## config.mk

```make
export PLATFORM = asap7
export DESIGN_NAME = clk_ratio_meter
export DESIGN_NICKNAME = d
export VERILOG_FILES = /design/src/rtl/clk_meas_pkg.sv /design/src/rtl/sig_edge_sync.sv /design/src/rtl/clk_ratio_meter.sv
export SDC_FILE = /design/constraint.sdc
export NUM_CORES = 1
export LEC_CHECK = 0
export BUFFER_PORTS_ARGS = -buffer_cell BUFx2_ASAP7_75t_R
export CAP_MARGIN = 20
export CORE_ASPECT_RATIO = 1.25
export CORE_UTILIZATION = 53
export CORNER = TC
export CTS_BUF_LIST = BUFx4_ASAP7_75t_R BUFx8_ASAP7_75t_R BUFx16f_ASAP7_75t_R
export CTS_CLUSTER_SIZE = 16
export DETAILED_ROUTE_END_ITERATION = 10
export PLACE_DENSITY = 0.77
export SLEW_MARGIN = 20
export SYNTH_ARGS = -nofsm -noshare
export SYNTH_HDL_FRONTEND = slang
export SYNTH_SLANG_ARGS = --single-unit
```

## constraint.sdc

```tcl
# times in ps, capacitances in fF
create_clock -name clk -period 520 [get_ports clk]
set_clock_uncertainty 5 [all_clocks]
set_input_delay 156 -clock clk [delete_from_list [all_inputs] [get_ports clk]]
set_output_delay 156 -clock clk [all_outputs]
set_load 5 [all_outputs]
```

## src/rtl/clk_meas_pkg.sv

```systemverilog
// Shared types and default configuration for the clock ratio meter.
package clk_meas_pkg;

   typedef enum logic [0:0] {
      SEEK  = 1'b0,
      COUNT = 1'b1
   } meas_state_t;

   localparam int DEF_WIDTH       = 32;
   localparam int DEF_SYNC_STAGES = 2;
   localparam int DEF_LOCK_COUNT  = 4;
   localparam int DEF_TIMEOUT_MAX = 50_000_000;

endpackage

```

## src/rtl/sig_edge_sync.sv

```systemverilog
// Reset-to-one synchronizer for an asynchronous input, with rise/fall detection
// on the synchronized value.
module sig_edge_sync
   import clk_meas_pkg::*;
#(
   parameter int SYNC_STAGES = DEF_SYNC_STAGES
) (
   input  logic clk,
   input  logic reset,
   input  logic sig_in,
   output logic s,
   output logic rise,
   output logic fall
);

   logic [SYNC_STAGES-1:0] chain_r;
   logic                   s_d_r;

   // Synchronizer chain and delayed copy; reset high so a high input gives no false rise
   always_ff @(posedge clk) begin
      if (reset) begin
         chain_r <= {SYNC_STAGES{1'b1}};
         s_d_r   <= 1'b1;
      end else begin
         chain_r <= {chain_r[SYNC_STAGES-2:0], sig_in};
         s_d_r   <= chain_r[SYNC_STAGES-1];
      end
   end

   assign s    = chain_r[SYNC_STAGES-1];
   assign rise = s & ~s_d_r;
   assign fall = ~s & s_d_r;

endmodule

```

## src/rtl/clk_ratio_meter.sv

```systemverilog
// Measures period (and, with CLK_RATIO_METER_DUTY_MEASURE_EN, high time) of a slow
// signal in clk cycles, with lock and timeout status.
module clk_ratio_meter
   import clk_meas_pkg::*;
#(
   parameter int WIDTH       = DEF_WIDTH,
   parameter int SYNC_STAGES = DEF_SYNC_STAGES,
   parameter int LOCK_COUNT  = DEF_LOCK_COUNT,
   parameter int TIMEOUT_MAX = DEF_TIMEOUT_MAX
) (
   input  logic             clk,
   input  logic             reset,
   input  logic             sig_in,
   output logic [WIDTH-1:0] period,
   output logic [WIDTH-1:0] high_time,
   output logic             meas_valid,
   output logic             locked,
   output logic             timeout
);

   localparam int               MW        = $clog2(LOCK_COUNT + 1);
   localparam logic [MW-1:0]    LOCK_MAX  = MW'(LOCK_COUNT);
   localparam logic [MW-1:0]    MATCH_ONE = {{(MW-1){1'b0}}, 1'b1};
   localparam logic [WIDTH-1:0] CNT_MAX   = WIDTH'(TIMEOUT_MAX);
   localparam logic [WIDTH-1:0] CNT_ONE   = {{(WIDTH-1){1'b0}}, 1'b1};

   meas_state_t      state_r, state_next_s;
   logic [WIDTH-1:0] cnt_r, cnt_next_s;
   logic [WIDTH-1:0] period_r, period_next_s;
   logic [MW-1:0]    match_r, match_next_s;
   logic             meas_valid_r, meas_valid_next_s;
   logic             locked_r;
   logic             timeout_r, timeout_next_s;
   logic             s_s, rise_s, fall_s;
   logic             sync_unused_s;

`ifdef CLK_RATIO_METER_DUTY_MEASURE_EN
   logic [WIDTH-1:0] high_time_r, high_time_next_s;
   logic [WIDTH-1:0] hi_tmp_r, hi_tmp_next_s;
   logic             fall_seen_r, fall_seen_next_s;
`endif

   sig_edge_sync #(
      .SYNC_STAGES (SYNC_STAGES)
   ) u_sync (
      .clk    (clk),
      .reset  (reset),
      .sig_in (sig_in),
      .s      (s_s),
      .rise   (rise_s),
      .fall   (fall_s)
   );

`ifdef CLK_RATIO_METER_DUTY_MEASURE_EN
   assign sync_unused_s = s_s;
`else
   assign sync_unused_s = s_s ^ fall_s;
`endif

   // Next-state, counter, match and measurement logic
   always_comb begin
      state_next_s      = state_r;
      cnt_next_s        = cnt_r;
      period_next_s     = period_r;
      match_next_s      = match_r;
      meas_valid_next_s = 1'b0;
      timeout_next_s    = timeout_r;
`ifdef CLK_RATIO_METER_DUTY_MEASURE_EN
      high_time_next_s  = high_time_r;
      hi_tmp_next_s     = hi_tmp_r;
      fall_seen_next_s  = fall_seen_r;
`endif
      case (state_r)
         SEEK: begin
            if (rise_s) begin
               state_next_s   = COUNT;
               cnt_next_s     = CNT_ONE;
               timeout_next_s = 1'b0;
`ifdef CLK_RATIO_METER_DUTY_MEASURE_EN
               fall_seen_next_s = 1'b0;
`endif
            end else begin
               state_next_s = SEEK;
            end
         end
         COUNT: begin
            if (rise_s) begin
               period_next_s     = cnt_r;
               meas_valid_next_s = 1'b1;
               cnt_next_s        = CNT_ONE;
               // match_r is zero until a measurement exists since reset or timeout
               if ((match_r != {MW{1'b0}}) && (cnt_r == period_r)) begin
                  match_next_s = (match_r == LOCK_MAX) ? LOCK_MAX : (match_r + MATCH_ONE);
               end else begin
                  match_next_s = MATCH_ONE;
               end
`ifdef CLK_RATIO_METER_DUTY_MEASURE_EN
               high_time_next_s = fall_seen_r ? hi_tmp_r : cnt_r;
               fall_seen_next_s = 1'b0;
`endif
            end else if (cnt_r == CNT_MAX) begin
               timeout_next_s = 1'b1;
               match_next_s   = {MW{1'b0}};
               state_next_s   = SEEK;
            end else begin
               cnt_next_s = cnt_r + CNT_ONE;
`ifdef CLK_RATIO_METER_DUTY_MEASURE_EN
               if (fall_s) begin
                  hi_tmp_next_s    = cnt_r;
                  fall_seen_next_s = 1'b1;
               end else begin
                  fall_seen_next_s = fall_seen_r;
               end
`endif
            end
         end
         default: begin
            state_next_s = SEEK;
         end
      endcase
   end

   // State and output registers
   always_ff @(posedge clk) begin
      if (reset) begin
         state_r      <= SEEK;
         cnt_r        <= {WIDTH{1'b0}};
         period_r     <= {WIDTH{1'b0}};
         match_r      <= {MW{1'b0}};
         meas_valid_r <= 1'b0;
         locked_r     <= 1'b0;
         timeout_r    <= 1'b0;
      end else begin
         state_r      <= state_next_s;
         cnt_r        <= cnt_next_s;
         period_r     <= period_next_s;
         match_r      <= match_next_s;
         meas_valid_r <= meas_valid_next_s;
         locked_r     <= (match_next_s == LOCK_MAX);
         timeout_r    <= timeout_next_s;
      end
   end

`ifdef CLK_RATIO_METER_DUTY_MEASURE_EN
   // High-time capture registers
   always_ff @(posedge clk) begin
      if (reset) begin
         high_time_r <= {WIDTH{1'b0}};
         hi_tmp_r    <= {WIDTH{1'b0}};
         fall_seen_r <= 1'b0;
      end else begin
         high_time_r <= high_time_next_s;
         hi_tmp_r    <= hi_tmp_next_s;
         fall_seen_r <= fall_seen_next_s;
      end
   end

   assign high_time = high_time_r;
`else
   assign high_time = {WIDTH{1'b0}};
`endif

   assign period     = period_r;
   assign meas_valid = meas_valid_r;
   assign locked     = locked_r;
   assign timeout    = timeout_r;

endmodule

```

### Yosys cells after proc, flatten, opt, wreduce, memory -nomap -nowiden

Index checks and enable logic that the tools add are counted.

* bits in registers: 74
* word-level logic and storage cells: 45
* output and inout bits: 67

* bitwise logic cells: 3
* multiplexer cells: 17
* equality and inequality tests: 8
* $add $sub $neg: 2
* reductions and logical operators: 6

Operators by type and width (count)
* $mux W32: 3
* $pmux W32 S2: 1
* $add A32 B1 Y32 const B: 1
* $eq A32 B26 Y1 const B: 1
* $eq A32 B32 Y1: 1
* $mux W3: 5
* $eq A3 B3 Y1 const B: 2
* $mux W1: 6
* $ne A2 B2 Y1 const B: 2
* $pmux W1 S2: 2
* $reduce_and A2 Y1: 2
* $add A3 B1 Y3 const B: 1
* $ne A3 B3 Y1 const B: 1
* $reduce_and A3 Y1: 1
* $reduce_bool A3 Y1: 1
* $ne A2 B1 Y1 const B: 1
* $not A1 Y1: 2
* $reduce_or A2 Y1: 1
* $and A1 B1 Y1: 1
* $logic_and A1 B1 Y1: 1

### Depth between registers and ports, before layout

Gate-level depths: netlist of the first run.

* word-level depth: 6
* mapped depth: 10
* gate-level depth less buffers: 7

### Cells and area by module

A second synthesis of the first run with hierarchy kept.

* cells, all modules: 454
* area, all modules: 57.314 sq um

By module, submodules not included
* clk_ratio_meter: instances 1, cells an instance 444, sequential area each 20.704 sq um, area an instance 55.812 sq um
* sig_edge_sync: instances 1, cells an instance 10, sequential area each 0.875 sq um, area an instance 1.502 sq um

### Worst setup path after synthesis of the first run

Ideal clock, no wire load.

* path type: flip-flop to flip-flop
* from: register cnt_r[2]
* to: register cnt_r[28]
* path buffers: 0
* arrival: 362.9 ps
* cell stages (with the launch flop): 8
* period minus slack after synthesis: 382.9 ps
* path slack: 137.1 ps
* setup time: 15.0 ps
* cells stage by stage: DFFHQNx1 OR4x1 OR5x1 OR4x1 OR4x1 OR2x2 XOR2x2 AND2x4

* word-level cells in the longest chain between the ends: 4
* elaborated cells on any way between the ends: 7
* those cells by class: add/sub (1); eq/ne (2); mux (3); reduce/logical (1)

Ends and longest elaborated chain
* start: declaration: line clk_ratio_meter.sv:28 `logic [WIDTH-1:0] cnt_r, cnt_next_s;`
* start signal: assignment: line clk_ratio_meter.sv:127 `cnt_r <= {WIDTH{1'b0}};`
* start signal: assignment: line clk_ratio_meter.sv:135 `cnt_r <= cnt_next_s;`
* $add A32 B1 Y32: line clk_ratio_meter.sv:106 `cnt_next_s = cnt_r + CNT_ONE;`
* $mux W32: line clk_ratio_meter.sv:101 `end else if (cnt_r == CNT_MAX) begin`
* $mux W32: line clk_ratio_meter.sv:87 `if (rise_s) begin`
* $pmux W32 S2: line clk_ratio_meter.sv:73 `case (state_r)`

Several ways; a longest one is shown, not always the timed one. The select of a mux whose other input is x is not followed.
A chain may end at the register's enable or synchronous reset.

### Worst setup path after layout of the first run

* from: register cnt_r[1]
* to: register cnt_r[28]

The elaborated chain is that of the path after synthesis.

==> metrics.txt, run 1 <==
Layout fillers 562; Critical Path Start Type flip-flop; gr ovfl total 0; most common cell after layout, fill and taps aside DFFHQNx1; RSZ-0062 raised after global routing no; CTS Hold Bufs 0; Synth area leader DFFHQNx1; core area 104 um^2; I/O Pins 70; worst hold path class reg2reg; WL/cell 1.82 um; DR vias 3722; clock sink count 74; yosys warns 1; crit path cell chain OR4x1 > OR5x1 > OR4x1 > OR4x1 > OR2x2 > XOR2x2 > AND2x4; Pwr Total 0.301 mW; required time of the critical path 568 ps; most used cell, CP OR4x1; CTS Buf Count 9; Clock Path Buffers 2; Fmax 2.45 GHz; compound-gate portion of the synthesized area 13.7%; final worst slack 112 ps; Max Slew Vio Count 0; router iterations before antenna repair 4; Die H 13.6 um; crit path DAT 455 ps; Place WS 112 ps; post-DP HPWL 758 um; CTS tree built; simple-gate area share of the yosys netlist 24.8%; largest family of logic cells by synthesized area simple AND/OR/NAND/NOR gates; global-route wire length before repair 1.62 mm; CP max FO 7; Worst-path clk slew 25 ps; adder-cell share of the synthesized area 0%; register area 21.6 um^2; max incr delay on CP 78 ps; top cells by area, synth DFFHQNx1 (38%), XOR2x2 (10%), BUFx2 (7.6%); die area 153 um^2; Worst setup startpoint cnt_r[1]; Via density 6.72; power per cell area 4990 nW/um^2; Post-CTS Setup Bufs 0; Starting Density 54.5%; setup TNS 0 ps; vias in the first global route 3455; Port Buf Inserts 37; Fin. Hold Viols 0; CP top delay family simple AND/OR/NAND/NOR gates; Diodes inserted 0; XOR/XNOR share of the synthesized area 11.0%; Worst VDD drop 2280 uV; Multi-input gate area 28.1 um^2; row count 42; final setup fails 0; WP buf/inv 0; H-tree depth 3; count of cell types in the netlist 29; Setup CP Type reg2reg; layout net count 468; Synth Register Bits 74; P_leak 60.7 nW; mapped cell area 56.7 um^2; die width 11.3 um; most frequent cells in the layout DFFHQNx1 (74), INVx1 (50), NAND2x1 (44); gpl congestion 0.553; max cap viols 0; layout cell share with drive strength beyond 1 33.6%; sequential-to-total area share from yosys stat 38.1%; synthesized area per cell 0.127 um^2; Slew @ Worst Pin 118 ps; Synth Instances 446; worst hold path startpoint u_sync.chain_r[0]; initial DRC count 99; slew margin rel. 63.0%; Routed Antenna Nets 0; CTS resizes 0; Clock Latency Late Sink 65 ps; slowest CP cell DFFHQNx1; Routed WL 1.01 mm; Final min period 408 ps; Reg2Reg Launch Point cnt_r[1]; largest net degree at the start of global routing 40; Final period util 78.4%; Total GRT Usage 8.34%; top-area cell type share of the netlist area 38.1%; element type at the critical path end flip-flop; DRC 0; status complete, no violations; area grow syn2layout 6.56%; Root Buffer BUFx4
per-stage QoR:
step / hold slack (ps) / cells / util (%) / cell area [um^2]
after floorplan: 40.7 / 477 / - / 58.1
after global placement: 41.4 / 538 / 56.4 / 58.7
after detailed placement: 41.0 / 538 / 56.4 / 58.7
after CTS: 41.0 / 554 / 58.0 / 60.4
after global routing: 42.0 / 554 / 58.0 / 60.4
final: 40.6 / 554 / 58.0 / 60.4
cells by family (layout without fill, tap and decap cells):
| kind of cell | after synthesis | in the layout |
|---|---|---|
| AOI/OAI and AO/OA | 67 | 67 |
| xor gates and xnor gates | 39 | 39 |
| DFF | 74 | 74 |
| and+or+nand+nor | 151 | 151 |
| other | 1 | 32 |
| buffers and inverters | 114 | 107 |
state kept, by name (all words and copies together) (netlist names):
name            cells
timeout             1
state_r             1
locked              1
u_sync.chain_r      2
period             32
match_r             3
meas_valid          1
u_sync.s_d_r        1
cnt_r              32
cells in the mapped netlist:
library cell and count:
DFFHQNx1 74, BUFx2 59, INVx1 50, NAND2x1 44, XOR2x2 37, OA211x2 36, OR4x1 27, OR3x1 19
AND3x1 16, AND2x2 14, OAI21x1 13, NOR2x1 8, OR2x2 7, AND4x1 6, OR5x1 6, AO21x1 5
AO22x1 4, AOI21x1 3, BUFx3 3, OA21x2 3, AND2x4 2, AND5x1 2, XNOR2x2 2, AO221x1 1
AOI22x1 1, BUFx4f 1, BUFx6f 1, OAI22x1 1, TIELOx1 1
path summary, 6_finish.rpt:
check                            to  slack [ps]  cells past startpoint
setup / recovery          cnt_r[28]         112                      7
hold / removal    u_sync.chain_r[1]          41                      1
setup reg to reg          cnt_r[28]         112                      7
hold reg to reg   u_sync.chain_r[1]          41                      1
layer usage:
| metal | global-route usage, % | wire length [um] | vias up |
|---|---|---|---|
| M7 | 0 | 0 | - |
| M6 | 0 | 0 | 0 |
| M5 | 3.29 | 42 | 0 |
| M4 | 3.48 | 94 | 48 |
| M3 | 16.5 | 496 | 221 |
| M2 | 17.6 | 372 | 1985 |
| M1 | - | - | 1468 |
power by group:
group	switching [mW]	leakage, nW	internal (mW)
sequential	0.00153	16.2	0.169
combinational	0.0149	42.5	0.00448
clock	0.0630	2.07	0.0487
layout make-up:
| type | count | share of cell area, % |
|---|---|---|
| timing repair buffer | 41 | 5.04 |
| multi-input combinational | 257 | 46.5 |
| tap | 84 | 4.05 |
| tie | 32 | 2.32 |
| inverter | 50 | 3.62 |
| clock inverter | 6 | 0.748 |
| sequential | 74 | 35.7 |
| clock buffer | 10 | 2.05 |
(Power assumes the default switching activity.)
==> run 2: changes to the inputs <==
--- a/config.mk
+++ b/config.mk
@@ -5,6 +5,7 @@
 export SDC_FILE = /design/constraint.sdc
 export NUM_CORES = 1
 export LEC_CHECK = 0
+export ABC_AREA = 1
 export BUFFER_PORTS_ARGS = -buffer_cell BUFx2_ASAP7_75t_R
 export CAP_MARGIN = 20
 export CORE_ASPECT_RATIO = 1.25
@@ -13,7 +14,7 @@
 export CTS_BUF_LIST = BUFx4_ASAP7_75t_R BUFx8_ASAP7_75t_R BUFx16f_ASAP7_75t_R
 export CTS_CLUSTER_SIZE = 16
 export DETAILED_ROUTE_END_ITERATION = 10
-export PLACE_DENSITY = 0.77
+export PLACE_DENSITY = 0.78
 export SLEW_MARGIN = 20
 export SYNTH_ARGS = -nofsm -noshare
 export SYNTH_HDL_FRONTEND = slang
==> constraint.sdc (replaced) <==
# times in ps, capacitances in fF
create_clock -name clk -period 330 [get_ports clk]
set_clock_uncertainty 5 [all_clocks]
set_input_delay 99 -clock clk [delete_from_list [all_inputs] [get_ports clk]]
set_output_delay 99 -clock clk [all_outputs]
set_load 5 [all_outputs]
==> metrics.txt, run 2 <==
Reg2Reg Launch Point cnt_r[2]; final cell count without fillers 830; count of cell types in the netlist 29; setup TNS 0 ps; wl on M2 518 um; Starting Density 53.6%; CTS tree built; Clock Latency Late Sink 64 ps; row count 49; Slew @ Worst Pin 121 ps; initial DRC count 44; M3 WL 763 um; Final min period 314 ps; CTS Buf Count 9; Post-synth top cells NAND2x1 (97), INVx1 (93), NOR2x1 (86); clock sink count 74; slew margin rel. 62.1%; Port Buf Inserts 37; status complete, no violations; Total GRT Usage 9.29%; synthesized area per cell 0.114 um^2; H-tree depth 3; worst hold path class reg2reg; Reg-to-Reg End cnt_r[21]; placed insts 810; router iterations before antenna repair 3; die width 12.7 um; R2R setup slack 16 ps; post-DP HPWL 1.16 mm; Fin. Hold Viols 0; layout net count 730; Max Slew Vio Count 0; final setup fails 0; power per cell area 5850 nW/um^2; largest net degree at the start of global routing 24; Worst-path clk slew 23 ps; end point of the critical path cnt_r[21]; layout cell share with drive strength beyond 1 36.2%; DRC 0; yosys warns 1; gpl congestion 0.582; CTS resizes 0; max cap viols 0; reg2reg path depth 10; Worst VDD drop 2970 uV; WL/cell 1.73 um; Fmax 3.19 GHz; die area 194 um^2; Synth area leader DFFHQNx1; Diodes inserted 0; P_leak 87.6 nW; top cells by area, synth DFFHQNx1 (29%), NAND2x1 (11%), NOR2x1 (10%); RSZ-0062 raised after global routing no; Via density 6.15; Final period util 95.1%; Synth Flop Type DFFHQNx1; routed wl M4 109 um; element type at the critical path end flip-flop; Worst setup startpoint cnt_r[2]; count leader, synth NAND2x1; DR vias 5105; Clock Path Buffers 2; Die H 15.3 um; Critical Path Start Type flip-flop; required time of the critical path 385 ps; Synth Register Bits 74; Routed Antenna Nets 0; gr ovfl total 0; Routed WL 1.44 mm; vias in the first global route 4951; area grow syn2layout 10.2%; global-route wire length before repair 2.32 mm; Final Core Density 59.0%; ys async rst share 0%; I/O Pins 70; most frequent cells in the layout NAND2x1 (97), INVx1 (93), NOR2x1 (86); core area 141 um^2; CP max FO 5; Synth Instances 663; crit path DAT 369 ps; Root Buffer BUFx4; mapped cell area 75.4 um^2; most common cell after layout, fill and taps aside NAND2x1; CTS Hold Bufs 0; top-area cell type share of the netlist area 28.6%; sequential-to-total area share from yosys stat 28.6%; Setup CP Type reg2reg
-- run 2: cell count changes in the layout (fill, tap and decap cells not counted), moves of 22 or more --
cell     delta
AND2x2     +22
OA21x2     +63
BUFx3      +42
OR4x1      -27
INVx1      +43
NOR2x1     +78
XNOR2x2    +29
NAND2x1    +53
OA211x2    -36
-- run 2: power breakdown --
part           switching (mW)  internal, mW  total [mW]
Sequential            0.00118         0.265       0.266
Combinational          0.0326        0.0126      0.0452
Clock                  0.0919        0.0827       0.175
-- run 2: how the worst min path moves through the flow --
stage,start,to,depth (start not counted)
CTS,u_sync.chain_r[0],u_sync.chain_r[1],1
finish,u_sync.chain_r[0],u_sync.chain_r[1],1
global placement,u_sync.chain_r[0],u_sync.chain_r[1],1
detailed placement,u_sync.chain_r[0],u_sync.chain_r[1],1
global route,u_sync.chain_r[0],u_sync.chain_r[1],1
floorplan,u_sync.chain_r[0],u_sync.chain_r[1],1
-- run 2: worst max-delay path: stages (launching register included) --
cell and delay (ps):
DFFHQNx1 70, INVx1 33, NAND2x1 28, NOR2x1 27, NAND2x1 30, NOR2x2 25
NAND2x1 21, AO21x1 29, INVx1 14, OAI21x1 14, NOR2x1 11
-- run 2: what timing repair did --
item,in CTS,in global routing
setup buffers,0,4
endpoints found under the setup margin,0,2
hold endpoints to repair,0,0
-- run 2: metal layers --
| metal | GRT usage (%) | up-vias | share of wire [%] |
|---|---|---|---|
| M1 | - | 2085 | - |
| M2 | 19.2 | 2736 | 36 |
| M3 | 20.6 | 234 | 53 |
| M4 | 2.17 | 50 | 7.6 |
| M5 | 2.82 | 0 | 3.1 |
| M6 | 0 | 0 | 0 |
| M7 | 0 | - | 0 |
-- run 2: layout make-up --
cell class	instances	area [um^2]
clock buffers	14	1.50
clock inverters	2	0.146
fillers	773	57.7
inverters	97	4.33
multi-input cells	429	44.4
flip-flops and latches	74	21.6
well taps	98	2.86
tie cells	32	1.40
repair buffers	84	6.87
-- run 2: through the flow --
stage	setup slack (ps)	hold WS, ps	power [mW]	cell area [um^2]
after CTS	12.9	42.9	0.486	82.7
after floorplan	11.0	40.7	0.323	76.7
final	16.3	43.0	0.486	83.1
after global routing	4.00	43.2	0.497	83.1
after detailed placement	16.5	43.0	0.322	81.1
after global placement	24.5	41.5	0.321	81.1
-- run 2: cells by family after synthesis --
| group | count (synthesis) | synth area share, % |
|---|---|---|
| and+or+nand+nor | 258 | 31.3 |
| buffers and inverters | 159 | 12.5 |
| AOI/OAI and AO/OA | 123 | 17.4 |
| DFF | 74 | 28.6 |
| xor gates and xnor gates | 48 | 10.2 |
| other | 1 | 0.0580 |
